--- config.mk ---
export PLATFORM = asap7
export DESIGN_NAME = lc3_writeback_arbiter_flat
export DESIGN_NICKNAME = d
export VERILOG_FILES = /design/src/rtl/lc3_writeback_arbiter_if.sv /design/src/rtl/lc3_writeback_arbiter.sv /design/src/flat_wrapper.sv
export SDC_FILE = /design/constraint.sdc
export NUM_CORES = 1
export LEC_CHECK = 0
export ABC_AREA = 0
export BUFFER_PORTS_ARGS = -buffer_cell BUFx2_ASAP7_75t_R
export CAP_MARGIN = 20
export CORE_AREA = 1.5 1.5 17 17.2
export CORNER = WC
export CTS_CLUSTER_DIAMETER = 25
export DETAILED_ROUTE_END_ITERATION = 6
export DIE_AREA = 0 0 18.5 18.7
export PLACE_DENSITY = 0.8
export SLEW_MARGIN = 0
export SYNTH_ARGS = -nofsm -noshare
export SYNTH_HDL_FRONTEND = slang
export SYNTH_SLANG_ARGS = --single-unit
--- constraint.sdc ---
# times in ps, capacitances in fF
create_clock -name clk -period 628 [get_ports clk]
set_input_delay 125.6 -clock clk [delete_from_list [all_inputs] [get_ports clk]]
set_output_delay 125.6 -clock clk [all_outputs]
set_load 10 [all_outputs]
--- src/rtl/lc3_writeback_arbiter_if.sv ---
// Writeback bus between the LC3 pipeline and the writeback arbiter.
// Master drives requests and read indices; slave returns read data, psr and status.
interface lc3_writeback_arbiter_if #(
   parameter int DATA_W = 16,
   parameter int NREG   = 8
);
   localparam int IDX_W = $clog2(NREG);

   logic              enable_writeback;
   logic              ex_valid;
   logic              ex_ready;
   logic [DATA_W-1:0] ex_data;
   logic [IDX_W-1:0]  ex_dr;
   logic              mem_valid;
   logic [DATA_W-1:0] mem_data;
   logic [IDX_W-1:0]  mem_dr;
   logic [IDX_W-1:0]  sr1;
   logic [IDX_W-1:0]  sr2;
   logic [DATA_W-1:0] VSR1;
   logic [DATA_W-1:0] VSR2;
   logic [2:0]        psr;
   logic              wb_busy;

   modport master (
      output enable_writeback, ex_valid, ex_data, ex_dr,
             mem_valid, mem_data, mem_dr, sr1, sr2,
      input  ex_ready, VSR1, VSR2, psr, wb_busy
   );

   modport slave (
      input  enable_writeback, ex_valid, ex_data, ex_dr,
             mem_valid, mem_data, mem_dr, sr1, sr2,
      output ex_ready, VSR1, VSR2, psr, wb_busy
   );
endinterface

--- src/rtl/lc3_writeback_arbiter.sv ---
// LC3 writeback: commits mem > held ex > new ex into the register file, one per cycle.
// Direct commits land on the request edge; colliding ex is held one entry and ex_ready drops.
module lc3_writeback_arbiter #(
   parameter int DATA_W = 16,
   parameter int NREG   = 8
) (
   input  logic                    clk,
   input  logic                    rst,
   lc3_writeback_arbiter_if.slave  wb
);
   localparam int IDX_W = $clog2(NREG);

   typedef enum logic {IDLE = 1'b0, HOLD = 1'b1} state_t;

   state_t            state, state_nxt;
   logic [DATA_W-1:0] regs [NREG];
   logic [DATA_W-1:0] hold_data;
   logic [IDX_W-1:0]  hold_dr;
   logic [2:0]        psr_q;

   logic              ex_acc;
   logic              cap;
   logic              wr_en;
   logic [IDX_W-1:0]  wr_dr;
   logic [DATA_W-1:0] wr_dat;
   logic [2:0]        psr_nxt;

   // ex_ready depends on registered state only
   assign wb.ex_ready = (state == IDLE);
   assign wb.wb_busy  = (state == HOLD);
   assign ex_acc      = wb.ex_valid && (state == IDLE);

   always_comb begin
      state_nxt = state;
      cap       = 1'b0;
      wr_en     = 1'b0;
      wr_dr     = wb.ex_dr;
      wr_dat    = wb.ex_data;
      case (state)
         IDLE: begin
            if (wb.enable_writeback) begin
               if (wb.mem_valid) begin
                  wr_en  = 1'b1;
                  wr_dr  = wb.mem_dr;
                  wr_dat = wb.mem_data;
                  if (ex_acc) begin
                     cap       = 1'b1;
                     state_nxt = HOLD;
                  end
               end else if (ex_acc) begin
                  wr_en = 1'b1;
               end
            end else if (ex_acc) begin
               cap       = 1'b1;
               state_nxt = HOLD;
            end
         end
         HOLD: begin
            if (wb.enable_writeback) begin
               wr_en = 1'b1;
               if (wb.mem_valid) begin
                  wr_dr  = wb.mem_dr;
                  wr_dat = wb.mem_data;
               end else begin
                  wr_dr     = hold_dr;
                  wr_dat    = hold_data;
                  state_nxt = IDLE;
               end
            end
         end
         default: state_nxt = IDLE;
      endcase
   end

   // N/Z/P from the committed word; exactly one bit set
   always_comb begin
      psr_nxt = psr_q;
      if (wr_en) begin
         if (wr_dat[DATA_W-1])  psr_nxt = 3'b100;
         else if (wr_dat == '0) psr_nxt = 3'b010;
         else                   psr_nxt = 3'b001;
      end
   end

   always_ff @(posedge clk or negedge rst) begin
      if (!rst) begin
         state     <= IDLE;
         hold_data <= '0;
         hold_dr   <= '0;
         psr_q     <= 3'b010;
         for (int i = 0; i < NREG; i++) regs[i] <= '0;
      end else begin
         state <= state_nxt;
         psr_q <= psr_nxt;
         if (cap) begin
            hold_data <= wb.ex_data;
            hold_dr   <= wb.ex_dr;
         end
         if (wr_en) regs[wr_dr] <= wr_dat;
      end
   end

   // No bypass: decode stalls on wb_busy instead
   assign wb.VSR1 = regs[wb.sr1];
   assign wb.VSR2 = regs[wb.sr2];
   assign wb.psr  = psr_q;
endmodule

--- src/flat_wrapper.sv ---
// flat-port wrapper written by rule: the top's interface ports become plain ports
module lc3_writeback_arbiter_flat 
#(
   parameter int DATA_W = 16,
   parameter int NREG   = 8
)
  (clk, rst, wb_enable_writeback, wb_ex_valid, wb_ex_data, wb_ex_dr, wb_mem_valid, wb_mem_data, wb_mem_dr, wb_sr1, wb_sr2, wb_ex_ready, wb_VSR1, wb_VSR2, wb_psr, wb_wb_busy);
  lc3_writeback_arbiter_if #(.DATA_W(DATA_W), .NREG(NREG)) wb_i ();
  input  logic clk;
  input  logic rst;
  input wire logic [$bits(wb_i.enable_writeback)-1:0] wb_enable_writeback;
  input wire logic [$bits(wb_i.ex_valid)-1:0] wb_ex_valid;
  input wire logic [$bits(wb_i.ex_data)-1:0] wb_ex_data;
  input wire logic [$bits(wb_i.ex_dr)-1:0] wb_ex_dr;
  input wire logic [$bits(wb_i.mem_valid)-1:0] wb_mem_valid;
  input wire logic [$bits(wb_i.mem_data)-1:0] wb_mem_data;
  input wire logic [$bits(wb_i.mem_dr)-1:0] wb_mem_dr;
  input wire logic [$bits(wb_i.sr1)-1:0] wb_sr1;
  input wire logic [$bits(wb_i.sr2)-1:0] wb_sr2;
  output wire logic [$bits(wb_i.ex_ready)-1:0] wb_ex_ready;
  output wire logic [$bits(wb_i.VSR1)-1:0] wb_VSR1;
  output wire logic [$bits(wb_i.VSR2)-1:0] wb_VSR2;
  output wire logic [$bits(wb_i.psr)-1:0] wb_psr;
  output wire logic [$bits(wb_i.wb_busy)-1:0] wb_wb_busy;
  assign wb_i.enable_writeback = wb_enable_writeback;
  assign wb_i.ex_valid = wb_ex_valid;
  assign wb_i.ex_data = wb_ex_data;
  assign wb_i.ex_dr = wb_ex_dr;
  assign wb_i.mem_valid = wb_mem_valid;
  assign wb_i.mem_data = wb_mem_data;
  assign wb_i.mem_dr = wb_mem_dr;
  assign wb_i.sr1 = wb_sr1;
  assign wb_i.sr2 = wb_sr2;
  assign wb_ex_ready = wb_i.ex_ready;
  assign wb_VSR1 = wb_i.VSR1;
  assign wb_VSR2 = wb_i.VSR2;
  assign wb_psr = wb_i.psr;
  assign wb_wb_busy = wb_i.wb_busy;
  lc3_writeback_arbiter #(.DATA_W(DATA_W), .NREG(NREG)) u_core (.clk(clk), .rst(rst), .wb(wb_i));
endmodule
==> results_tabular.tex, run 1 <==
\begin{tabular}{lr}
\hline
Metric & Value \\
\hline
\multicolumn{2}{l}{\textbf{CTS}} \\
Cts bufs inserted & 17 \\
TritonCTS clock tree & built \\
Buffer levels on the longest clock path & 2 \\
Later-pin clock latency in the skew report & 128 ps \\
Quantity of gates resized following cts & 0 \\
Post-CTS setup repair buffer count & 0 \\
Clock edge transition at the registers on the reported setup and hold paths & 26 ps \\
TritonCTS Sinks & 151 \\
Number of levels in the clock H-tree & 4 \\
Root Driver & BUFx4\_ASAP7\_75t\_R \\
Hold Buf Count CTS & 0 \\
\multicolumn{2}{l}{\textbf{Detailed routing}} \\
Number of DRC markers after the initial detailed-route iteration & 354 \\
Per-cell routed wire length & 2.483 µm \\
DRC & 0 \\
Drt first pass iters & 4 \\
DR vias & 11.56k \\
DRT M2 WL & 1149 µm \\
Post-DRT Antenna Nets & 0 \\
M3 WL post-DR & 1836 µm \\
Routed wire length & 3578 µm \\
Avg Vias per Cell & 8.019 \\
Detailed-routed wire length on M4 & 529 µm \\
\multicolumn{2}{l}{\textbf{Pwr}} \\
Switching power as a share of total power & 0.3719 \\
Pwr dens & 6292 nW/µm² \\
Proportion of power drawn by flip-flops and latches & 0.406 \\
Net switching power & 0.3782 mW \\
Power share of the clock group & 0.192 \\
Highest ir drop seen on vdd & 2.203 mV \\
Leakage & 1455 nW \\
Cell internal power dissipation & 0.6372 mW \\
Gate power share & 0.401 \\
Total Power & 1.017 mW \\
\multicolumn{2}{l}{\textbf{Synthesis}} \\
Leading cell type by number of instances after synthesis & NAND2x1\_ASAP7\_75t\_R \\
Top cell type's share of synthesized area & 0.3976 \\
Leading post-synthesis cells by cell area & DFFASRHQNx1\_ASAP7\_75t\_R 40\%, NAND2x1\_ASAP7\_75t\_R 11\%, OA21x2\_ASAP7\_75t\_R 8.2\% \\
List of most frequent post-synthesis cells & 185 x NAND2x1\_ASAP7\_75t\_R, 151 x DFFASRHQNx1\_ASAP7\_75t\_R, 115 x OA21x2\_ASAP7\_75t\_R \\
Total of warnings raised by yosys & 1 \\
Post-synthesis register bit count & 151 \\
Unique masters post-synth & 31 \\
Most used DFF post-synth & DFFASRHQNx1\_ASAP7\_75t\_R \\
Sequential fraction of the synthesis area & 0.3976 \\
Post-synthesis instance area & 144.0 µm² \\
Mapped Avg Cell Area & 0.1297 µm² \\
Instance count of the mapped netlist & 1,110 \\
Post-synthesis async set-or-reset flop share & 1.000 \\
Top cell type by total area after synthesis & DFFASRHQNx1\_ASAP7\_75t\_R \\
\multicolumn{2}{l}{\textbf{Die}} \\
Number of core rows & 57 \\
Die H & 18.70 µm \\
Overall die area & 346.0 µm² \\
Core area & 237.7 µm² \\
Ports & 86 \\
Die boundary width & 18.50 µm \\
Starting density of the core & 0.6058 \\
\multicolumn{2}{l}{\textbf{Layout}} \\
FF/Latch Area & 57.24 µm² \\
Final cell count without fillers & 1,441 \\
Number of antenna repair diodes & 0 \\
Fraction of the core area covered by cells at the end of the flow & 0.6800 \\
Layout fillers & 1,277 \\
Fin nets & 1,364 \\
Share of layout cells above drive strength 1 & 0.3090 \\
Footprint of the multi-input gates & 73.98 µm² \\
Synthesis-to-layout area growth & 12.25\% \\
\multicolumn{2}{l}{\textbf{STA}} \\
Max Clock Skew & 9.343 ps \\
Final critical-path setup slack & 29.01 ps \\
Total of endpoints with negative setup slack in the final report & 0 \\
Period utilisation layout & 0.9538 \\
Normalized max-slew margin & 0.3512 \\
Hold Vio Cnt, Final & 0 \\
Sum of negative setup slack & 0 ps \\
Fmax & 1669 MHz \\
Clock period minus final worst setup slack & 599.0 ps \\
RSZ-0062 raised after global routing & no \\
Pins Over Slew Limit & 0 \\
Actual slew at the worst max-slew pin & 207.6 ps \\
\multicolumn{2}{l}{\textbf{Placed design}} \\
Number of cells in the design after placement & 1,410 \\
Post-Place Worst Slack & 33.71 ps \\
Weighted congestion at the end of routability-driven global placement & 0.5749 \\
Half-perimeter wire length after placement & 2460 µm \\
I/O Buffers & 85 \\
\multicolumn{2}{l}{\textbf{Min path}} \\
Worst Hold Class & input port to async pin \\
\multicolumn{2}{l}{\textbf{Setup path}} \\
Slowest stage cell on the critical path & OA211x2\_ASAP7\_75t\_R \\
Critical setup path kind & input port to output pin \\
Worst reg-to-reg setup slack & 78 ps \\
WP data arrival & 473 ps \\
Critical path data required time & 502 ps \\
Top fanout value on the critical path & 16 \\
Cells along the critical path & BUFx3 -> INVx1 -> OA211x2 -> AO21x1 -> OA21x2 -> BUFx2 \\
Peak per-stage delay on the critical path & 93 ps \\
Sort of element at the end of the critical path & output pin \\
Startpoint type of the worst setup path & input port \\
\multicolumn{2}{l}{\textbf{Global routing}} \\
Grt total ovfl & 0 \\
Gr usage total & 0.1233 \\
Maximum number of pins on one net before global-route repair & 62 \\
Wire length of the first global-routing pass & 5444 µm \\
Vias in the first global route & 9,970 \\
\multicolumn{2}{l}{\textbf{Run status}} \\
Run status & complete, no violations \\
\multicolumn{2}{l}{\textbf{Run}} \\
Maximum capacitance violations & 0 \\
\hline
\end{tabular}
-- path summary, 6_finish.rpt --
kind	startpoint	cells past startpoint	endpoint
max	wb_sr1[0]	6	wb_VSR1[12]
max in group asynchronous	rst	2	u_core.regs[57]
min	rst	1	u_core.regs[34]
min reg2reg	u_core.regs[124]	1	u_core.regs[124]
max reg2reg	u_core.wb.wb_busy	7	u_core.regs[31]
min in group clk	wb_ex_data[8]	2	u_core.hold_data[8]
-- final cells by class --
cell class,instances,area share
inverters,93,0.02544
tie cells,151,0.04087
multi-input cells,756,0.4577
clock inverters,13,0.008751
clock buffers,18,0.02192
flip-flops and latches,151,0.3542
repair buffers,145,0.07055
well taps,114,0.02057
-- sequential cells by signal, indices dropped and copies added (netlist names) --
name               count
u_core.hold_dr         3
u_core.wb.psr          3
u_core.wb.wb_busy      1
u_core.regs          128
u_core.hold_data      16
-- layer usage --
| metal | GRT usage | share of wire | vias up |
|---|---|---|---|
| M1 | - | - | 4087 |
| M2 | 0.2918 | 0.32 | 6331 |
| M3 | 0.2600 | 0.51 | 1058 |
| M4 | 0.02680 | 0.15 | 77 |
| M5 | 0.02015 | 0.017 | 2 |
| M6 | 0 | 0 | 0 |
| M7 | 0 | 0 | - |
-- power groups by stage --
stage | clock [mW] | combinational (mW) | sequential, mW
floorplan | 0 | 0.348 | 0.408
global placement | 0 | 0.399 | 0.416
detailed placement | 0 | 0.403 | 0.417
CTS | 0.195 | 0.405 | 0.413
global route | 0.202 | 0.424 | 0.418
finish | 0.195 | 0.408 | 0.413
-- worst max-delay path: cells and delay by family --
kind | cells | cell delay, ps
buffers and inverters | 3 | 174
AO/OA/AOI/OAI | 3 | 167
-- metrics by stage --
stage | hold WS, ps | area, µm²
detailed placement | 83.57 | 156.7
finish | 10.33 | 161.6
global placement | 82.31 | 156.7
CTS | 12.46 | 161.6
global route | 8.882 | 161.6
floorplan | 79.27 | 150.5
-- cells in the final DEF, fill, tap and decap left out, drive strengths merged, types with 39 or more instances in the layout --
| cell | instances |
|---|---|
| NAND2 | 185 |
| BUF | 163 |
| DFFASRHQN | 151 |
| TIEHI | 151 |
| OA21 | 115 |
| INV | 105 |
| AO21 | 101 |
| OA211 | 98 |
| NOR2 | 55 |
| OR3 | 50 |
| OAI21 | 39 |
-- cell families (layout without fill, tap and decap cells) --
group | count (synthesis) | after routing | share of synthesized area
compound gates | 379 | 379 | 0.2783
buf+inv | 202 | 269 | 0.08830
flops | 151 | 151 | 0.3976
other cells | 1 | 151 | 0.0003038
simple gates | 377 | 377 | 0.2355
Note: power is estimated with default switching activity, not from simulation.
==> run 2, diff against run 1 <==
Settings changed: ABC_AREA 0 to 1, CORE_AREA 1.5 1.5 17 17.2 to 1.5 1.5 17.6 17.8, DIE_AREA 0 0 18.5 18.7 to 0 0 19.1 19.3, PLACE_DENSITY 0.8 to 0.81.
==> results_tabular.tex, run 2 <==
\begin{tabular}{lr}
\hline
Metric & Value \\
\hline
\multicolumn{2}{l}{\textbf{Synthesis}} \\
Mapped Avg Cell Area & 0.1255 µm² (-3.3\%) \\
Sequential fraction of the synthesis area & 0.3621 (-0.03549) \\
List of most frequent post-synthesis cells & 230 x NAND2x1\_ASAP7\_75t\_R, 217 x AO21x1\_ASAP7\_75t\_R, 155 x OAI21x1\_ASAP7\_75t\_R \\
Post-synthesis register bit count & 151 (unchanged) \\
Unique masters post-synth & 25 (-19\%) \\
Top cell type's share of synthesized area & 0.3621 (-0.03549) \\
Leading post-synthesis cells by cell area & DFFASRHQNx1\_ASAP7\_75t\_R 36\%, NAND2x1\_ASAP7\_75t\_R 13\%, AO21x1\_ASAP7\_75t\_R 12\% \\
Most used DFF post-synth & DFFASRHQNx1\_ASAP7\_75t\_R \\
Post-synthesis instance area & 158.1 µm² (+9.8\%) \\
Instance count of the mapped netlist & 1,260 (+14\%) \\
Top cell type by total area after synthesis & DFFASRHQNx1\_ASAP7\_75t\_R \\
Total of warnings raised by yosys & 1 (unchanged) \\
Post-synthesis async set-or-reset flop share & 1.000 (unchanged) \\
Leading cell type by number of instances after synthesis & NAND2x1\_ASAP7\_75t\_R \\
\multicolumn{2}{l}{\textbf{Setup path}} \\
Cell repeated most along the worst path & AO21x1\_ASAP7\_75t\_R \\
Peak per-stage delay on the critical path & 65 ps (-27 ps) \\
Critical path data required time & 502 ps (about the same) \\
Setup crit start & wb\_sr2[1] \\
Startpoint type of the worst setup path & input port \\
Sort of element at the end of the critical path & output pin \\
Critical register-to-register path startpoint & u\_core.wb.wb\_busy \\
Cells along the critical path & BUFx2 -> INVx1 -> BUFx5 -> AO21x1 -> AO21x1 -> AO21x1 -> NAND2x1 -> BUFx2 \\
Critical setup path kind & input port to output pin \\
WP data arrival & 469 ps (-4 ps) \\
Slowest stage cell on the critical path & BUFx2\_ASAP7\_75t\_R \\
Top fanout value on the critical path & 32 (+16) \\
\multicolumn{2}{l}{\textbf{Detailed routing}} \\
Avg Vias per Cell & 7.531 (-6.1\%) \\
Drt first pass iters & 4 (unchanged) \\
DRC & 0 (unchanged) \\
Post-DRT Antenna Nets & 0 (unchanged) \\
Number of DRC markers after the initial detailed-route iteration & 292 (-18\%) \\
Per-cell routed wire length & 2.302 µm (-7.3\%) \\
Routed wire length & 3704 µm (+3.5\%) \\
DR vias & 12.12k (+4.9\%) \\
\multicolumn{2}{l}{\textbf{Die}} \\
Starting density of the core & 0.6188 (+0.01304) \\
Die H & 19.30 µm (+3.2\%) \\
Die boundary width & 19.10 µm (+3.2\%) \\
Number of core rows & 59 (+3.5\%) \\
Core area & 255.5 µm² (+7.5\%) \\
Overall die area & 368.6 µm² (+6.6\%) \\
Ports & 86 (unchanged) \\
\multicolumn{2}{l}{\textbf{Layout}} \\
Most common cell after layout, fill and taps aside & NAND2x1\_ASAP7\_75t\_R \\
Synthesis-to-layout area growth & 12.60\% \\
Largest registers in the final layout & u\_core.regs (128), u\_core.hold\_data (16) \\
Commonest non-fill, non-tap cells in the layout & 230 x NAND2x1\_ASAP7\_75t\_R, 217 x AO21x1\_ASAP7\_75t\_R, 155 x OAI21x1\_ASAP7\_75t\_R \\
Flip-flop count of the largest register, all copies and words added & 128 (unchanged) \\
Fin nets & 1,527 (+12\%) \\
Number of antenna repair diodes & 0 (unchanged) \\
Footprint of the multi-input gates & 86.01 µm² (+16\%) \\
Most flops, register & u\_core.regs \\
FF/Latch Area & 57.24 µm² (unchanged) \\
Layout fillers & 1,379 (+8.0\%) \\
Share of layout cells above drive strength 1 & 0.2388 (-0.07020) \\
Final cell count without fillers & 1,609 (+12\%) \\
\multicolumn{2}{l}{\textbf{CTS}} \\
Hold Buf Count CTS & 0 (unchanged) \\
Buffer levels on the longest clock path & 2 (unchanged) \\
Later-pin clock latency in the skew report & 128 ps (about the same) \\
Quantity of gates resized following cts & 0 (unchanged) \\
Post-CTS setup repair buffer count & 0 (unchanged) \\
Cts bufs inserted & 17 (unchanged) \\
Root Driver & BUFx4\_ASAP7\_75t\_R \\
Clock edge transition at the registers on the reported setup and hold paths & 26 ps (about the same) \\
TritonCTS clock tree & built \\
TritonCTS Sinks & 151 (unchanged) \\
Number of levels in the clock H-tree & 4 (unchanged) \\
\multicolumn{2}{l}{\textbf{STA}} \\
Hold Vio Cnt, Final & 0 (unchanged) \\
Normalized max-slew margin & 0.2426 (-0.1085) \\
Pins Over Slew Limit & 0 (unchanged) \\
Sum of negative setup slack & 0 ps (unchanged) \\
Max Clock Skew & 9.303 ps (-0.03981 ps) \\
Fmax & 1682 MHz (+0.75\%) \\
RSZ-0062 raised after global routing & no \\
Period utilisation layout & 0.9467 (-0.007119) \\
Worst hold slack across all endpoints & 17.47 ps (+7.139 ps) \\
Actual slew at the worst max-slew pin & 242.4 ps (+34.73 ps) \\
Total of endpoints with negative setup slack in the final report & 0 (unchanged) \\
Clock period minus final worst setup slack & 594.5 ps (-4.471 ps) \\
\multicolumn{2}{l}{\textbf{Placed design}} \\
I/O Buffers & 85 (unchanged) \\
Weighted congestion at the end of routability-driven global placement & 0.5829 (+1.4\%) \\
Half-perimeter wire length after placement & 2596 µm (+5.5\%) \\
Number of cells in the design after placement & 1,577 (+12\%) \\
\multicolumn{2}{l}{\textbf{Global routing}} \\
Maximum number of pins on one net before global-route repair & 76 (+23\%) \\
Vias in the first global route & 10.74k (+7.7\%) \\
Grt total ovfl & 0 (unchanged) \\
Wire length of the first global-routing pass & 5768 µm (+6.0\%) \\
Gr usage total & 0.1215 (-0.001745) \\
\multicolumn{2}{l}{\textbf{Run status}} \\
Run status & complete, no violations \\
\multicolumn{2}{l}{\textbf{Pwr}} \\
Leakage & 1616 nW (+11\%) \\
Total Power & 0.9938 mW (-2.3\%) \\
Pwr dens & 5583 nW/µm² (-11\%) \\
Highest ir drop seen on vdd & 2.645 mV (+20\%) \\
\multicolumn{2}{l}{\textbf{Run}} \\
Maximum capacitance violations & 0 (unchanged) \\
\multicolumn{2}{l}{\textbf{Min path}} \\
Worst Hold Class & input port to async pin \\
\hline
\end{tabular}
-- run 2: cell types whose count changed after synthesis, sizes merged, moves of 18 or more --
cell,change
AND4,-18
AO21,+116
AOI21,+20
INV,+51
NAND2,+61
OA211,-98
OAI21,+116
OR3,-49
OR4,-35
-- run 2: cell families after synthesis --
family | synth area share
and+or+nand+nor | 0.2061
other | 0.0002767
buffers and inverters | 0.09361
AOI/OAI and AO/OA | 0.3379
DFF | 0.3621
-- run 2: area by class of cell --
type | instances | area share
Timing Repair Buffer | 141 | 0.06610
Clock buffer | 18 | 0.01933
Inverter | 144 | 0.03628
Tie cell | 151 | 0.03710
Tap cell | 118 | 0.01933
Multi-Input combinational cell | 872 | 0.4832
Clock inverter | 14 | 0.01712
Sequential cell | 151 | 0.3216
-- run 2: final timing paths --
| kind | end | slack (ps) | cells after the start |
|---|---|---|---|
| setup / recovery | wb_VSR2[11] | 33 | 8 |
| hold / removal | u_core.regs[83] | 17 | 1 |
| setup reg to reg | u_core.regs[71] | 73 | 9 |
| hold reg to reg | u_core.regs[57] | 87 | 1 |
| max in group asynchronous | u_core.regs[9] | 422 | 2 |
| min in group clk | u_core.hold_data[3] | 30 | 2 |
-- run 2: metal layers --
layer | share of wire | routed length [µm] | track usage
M2 | 0.34 | 1253 | 0.2934
M6 | 0 | 0 | 0
M7 | 0 | 0 | 0
M4 | 0.14 | 526 | 0.03012
M3 | 0.50 | 1866 | 0.2499
M5 | 0.016 | 58 | 0.01752
-- run 2: power breakdown --
group	switching [mW]	internal, mW	total [mW]
Sequential	0.0567	0.318	0.375
Clock	0.105	0.102	0.207
Combinational	0.243	0.168	0.412
-- run 2: per-stage QoR --
stage          setup WS, ps    util  instance area, µm²
3_3_place_gp          43.83  0.6713               171.5
4_1_cts               42.22  0.6967               178.0
6_report              33.48  0.6967               178.0
2_1_floorplan         71.26       -               164.7
5_1_grt               21.99  0.6967               178.0
3_5_place_dp          36.42  0.6713               171.5
-- run 2: worst max-delay path, delay by kind of cell --
kind / cells / cell delay (ps)
simple gates: 1 / 24
buf+inv: 4 / 187
compound gates: 3 / 114
==> run 3, diff against run 2 <==
Settings changed: CORE_AREA 1.5 1.5 17.6 17.8 to 1.5 1.5 20.4 20.6, DIE_AREA 0 0 19.1 19.3 to 0 0 21.9 22.1, PLACE_DENSITY 0.81 to 0.62.
==> results_tabular.tex, run 3 (synthesis gave the netlist of run 2 again) <==
\begin{tabular}{lr}
\hline
Metric & Value \\
\hline
\multicolumn{2}{l}{\textbf{Run status}} \\
Run status & complete, no violations \\
\multicolumn{2}{l}{\textbf{Setup path}} \\
Critical setup path kind & flip-flop to output pin \\
Worst reg-to-reg setup slack & 52 ps (-21 ps) \\
Top fanout value on the critical path & 32 (unchanged) \\
WP data arrival & 456 ps (-13 ps) \\
Number of cells on the worst reg-to-reg path & 8 (-1) \\
Setup crit start & u\_core.wb.wb\_busy \\
Critical path data required time & 502 ps (about the same) \\
Critical register-to-register path startpoint & u\_core.wb.wb\_busy \\
Startpoint type of the worst setup path & flip-flop \\
Sort of element at the end of the critical path & output pin \\
End of the worst register-to-register path & u\_core.regs[69] \\
Worst setup path end & wb\_ex\_ready \\
\multicolumn{2}{l}{\textbf{STA}} \\
Final critical-path setup slack & 46.26 ps (+12.78 ps) \\
Normalized max-slew margin & 0.3059 (+0.06327) \\
RSZ-0062 raised after global routing & no \\
Max Clock Skew & 8.612 ps (-0.6910 ps) \\
Hold Vio Cnt, Final & 0 (unchanged) \\
Period utilisation layout & 0.9263 (-0.02034) \\
Clock period minus final worst setup slack & 581.7 ps (-12.78 ps) \\
Total of endpoints with negative setup slack in the final report & 0 (unchanged) \\
Sum of negative setup slack & 0 ps (unchanged) \\
Fmax & 1719 MHz (+2.2\%) \\
Actual slew at the worst max-slew pin & 222.1 ps (-20.25 ps) \\
Pins Over Slew Limit & 0 (unchanged) \\
\multicolumn{2}{l}{\textbf{Pwr}} \\
Net switching power & 0.3936 mW (-2.6\%) \\
Highest ir drop seen on vdd & 2.092 mV (-21\%) \\
Proportion of power drawn by flip-flops and latches & 0.377 (about the same) \\
Pwr dens & 5617 nW/µm² (+0.61\%) \\
Switching power as a share of total power & 0.3963 (-0.01053) \\
Gate power share & 0.413 (-0.002) \\
Leakage & 1606 nW (-0.64\%) \\
Cell internal power dissipation & 0.5980 mW (+1.7\%) \\
Power share of the clock group & 0.210 (+0.002) \\
\multicolumn{2}{l}{\textbf{Global routing}} \\
Gr usage total & 0.09879 (-0.02272) \\
Maximum number of pins on one net before global-route repair & 60 (-21\%) \\
Wire length of the first global-routing pass & 5970 µm (+3.5\%) \\
Grt total ovfl & 0 (unchanged) \\
Vias in the first global route & 10.40k (-3.2\%) \\
\multicolumn{2}{l}{\textbf{CTS}} \\
Hold Buf Count CTS & 0 (unchanged) \\
Later-pin clock latency in the skew report & 127 ps (about the same) \\
Quantity of gates resized following cts & 0 (unchanged) \\
Post-CTS setup repair buffer count & 0 (unchanged) \\
TritonCTS Sinks & 151 (unchanged) \\
Clock edge transition at the registers on the reported setup and hold paths & 25 ps (about the same) \\
Cts bufs inserted & 17 (unchanged) \\
TritonCTS clock tree & built \\
Number of levels in the clock H-tree & 4 (unchanged) \\
Root Driver & BUFx4\_ASAP7\_75t\_R \\
Buffer levels on the longest clock path & 2 (unchanged) \\
\multicolumn{2}{l}{\textbf{Detailed routing}} \\
Drt first pass iters & 5 (+1) \\
Detailed-routed wire length on M4 & 412 µm (-22\%) \\
Avg Vias per Cell & 7.243 (-3.8\%) \\
DRC & 0 (unchanged) \\
Per-cell routed wire length & 2.415 µm (+4.9\%) \\
DR vias & 11.81k (-2.6\%) \\
DRT M2 WL & 1582 µm (+26\%) \\
Post-DRT Antenna Nets & 0 (unchanged) \\
Routed wire length & 3936 µm (+6.3\%) \\
M3 WL post-DR & 1884 µm (+0.96\%) \\
Number of DRC markers after the initial detailed-route iteration & 196 (-33\%) \\
\multicolumn{2}{l}{\textbf{Placed design}} \\
Post-Place Worst Slack & 17.32 ps (-19.10 ps) \\
Weighted congestion at the end of routability-driven global placement & 0.5570 (-4.4\%) \\
I/O Buffers & 85 (unchanged) \\
Half-perimeter wire length after placement & 2793 µm (+7.6\%) \\
Cell area reported after detailed placement & 171.6 µm² (about the same) \\
Number of cells in the design after placement & 1,597 (+1.3\%) \\
\multicolumn{2}{l}{\textbf{Layout}} \\
Share of layout cells above drive strength 1 & 0.2383 (-0.0005109) \\
Flip-flop count of the largest register, all copies and words added & 128 (unchanged) \\
Number of antenna repair diodes & 0 (unchanged) \\
Most flops, register & u\_core.regs \\
Most common cell after layout, fill and taps aside & NAND2x1\_ASAP7\_75t\_R \\
Commonest non-fill, non-tap cells in the layout & 230 x NAND2x1\_ASAP7\_75t\_R, 217 x AO21x1\_ASAP7\_75t\_R, 155 x OAI21x1\_ASAP7\_75t\_R \\
Final cell count without fillers & 1,630 (+1.3\%) \\
Post-route cell area & 176.8 µm² (-0.66\%) \\
Synthesis-to-layout area growth & 11.86\% \\
Fin nets & 1,526 (-0.065\%) \\
Largest registers in the final layout & u\_core.regs (128), u\_core.hold\_data (16) \\
\multicolumn{2}{l}{\textbf{Die}} \\
Die boundary width & 21.90 µm (+15\%) \\
Starting density of the core & 0.4438 (-0.1749) \\
Core area & 356.2 µm² (+39\%) \\
Die H & 22.10 µm (+15\%) \\
Ports & 86 (unchanged) \\
Overall die area & 484.0 µm² (+31\%) \\
Number of core rows & 70 (+19\%) \\
\multicolumn{2}{l}{\textbf{Min path}} \\
Worst Hold Class & input port to async pin \\
\multicolumn{2}{l}{\textbf{Run}} \\
Maximum capacitance violations & 0 (unchanged) \\
\hline
\end{tabular}
==> run 3: cell count changes in the layout (fill, tap and decap cells not counted), sizes merged <==
cell,delta
CKINVDC,-7
INV,+4
BUF,+2
==> run 3: how the worst min path moves through the flow <==
stage / start / endpoint / cells past startpoint
2_1_floorplan: u_core.regs[48] / u_core.regs[48] / 1
3_3_place_gp: u_core.regs[57] / u_core.regs[57] / 1
3_5_place_dp: u_core.regs[57] / u_core.regs[57] / 1
4_1_cts: rst / u_core.regs[113] / 1
5_1_grt: wb_ex_data[11] / u_core.hold_data[11] / 2
6_report: rst / u_core.regs[113] / 2
==> run 3: routing by layer <==
| metal | vias up | track usage | share of wire |
|---|---|---|---|
| M7 | - | 0 | 0 |
| M6 | 0 | 0 | 0 |
| M5 | 0 | 0.01615 | 0.014 |
| M4 | 73 | 0.02898 | 0.10 |
| M3 | 694 | 0.1924 | 0.48 |
| M2 | 6645 | 0.2450 | 0.40 |
| M1 | 4394 | - | - |
==> run 3: power by group through the flow <==
stage               sequential (mW)  combinational (mW)  clock, mW
floorplan                     0.367               0.355          0
global placement              0.378               0.407          0
detailed placement            0.379               0.409          0
CTS                           0.374               0.411      0.211
global route                  0.380               0.431      0.218
finish                        0.375               0.410      0.208
==> run 3: per-stage QoR <==
step           total power, mW  utilization  hold slack [ps]
2_1_floorplan           0.7223            -            82.31
3_3_place_gp            0.7843       0.4817            85.31
3_5_place_dp            0.7881       0.4817            86.30
4_1_cts                 0.9959       0.4963            3.895
5_1_grt                  1.029       0.4965            20.27
6_report                0.9933       0.4965            28.91
==> run 3: worst max-delay path: stages, from the launching register on <==
cell                     delay [ps]
DFFASRHQNx1_ASAP7_75t_R         104
BUFx2_ASAP7_75t_R               122
BUFx2_ASAP7_75t_R                98
==> run 3: final cells by class <==
class,instances,area [µm²]
Fill cell,1976,179.3
Timing Repair Buffer,140,11.24
Tie cell,151,6.605
Clock buffer,21,4.068
Tap cell,140,4.082
Inverter,144,6.488
Clock inverter,11,1.108
Sequential cell,151,57.24
Multi-Input combinational cell,872,86.01
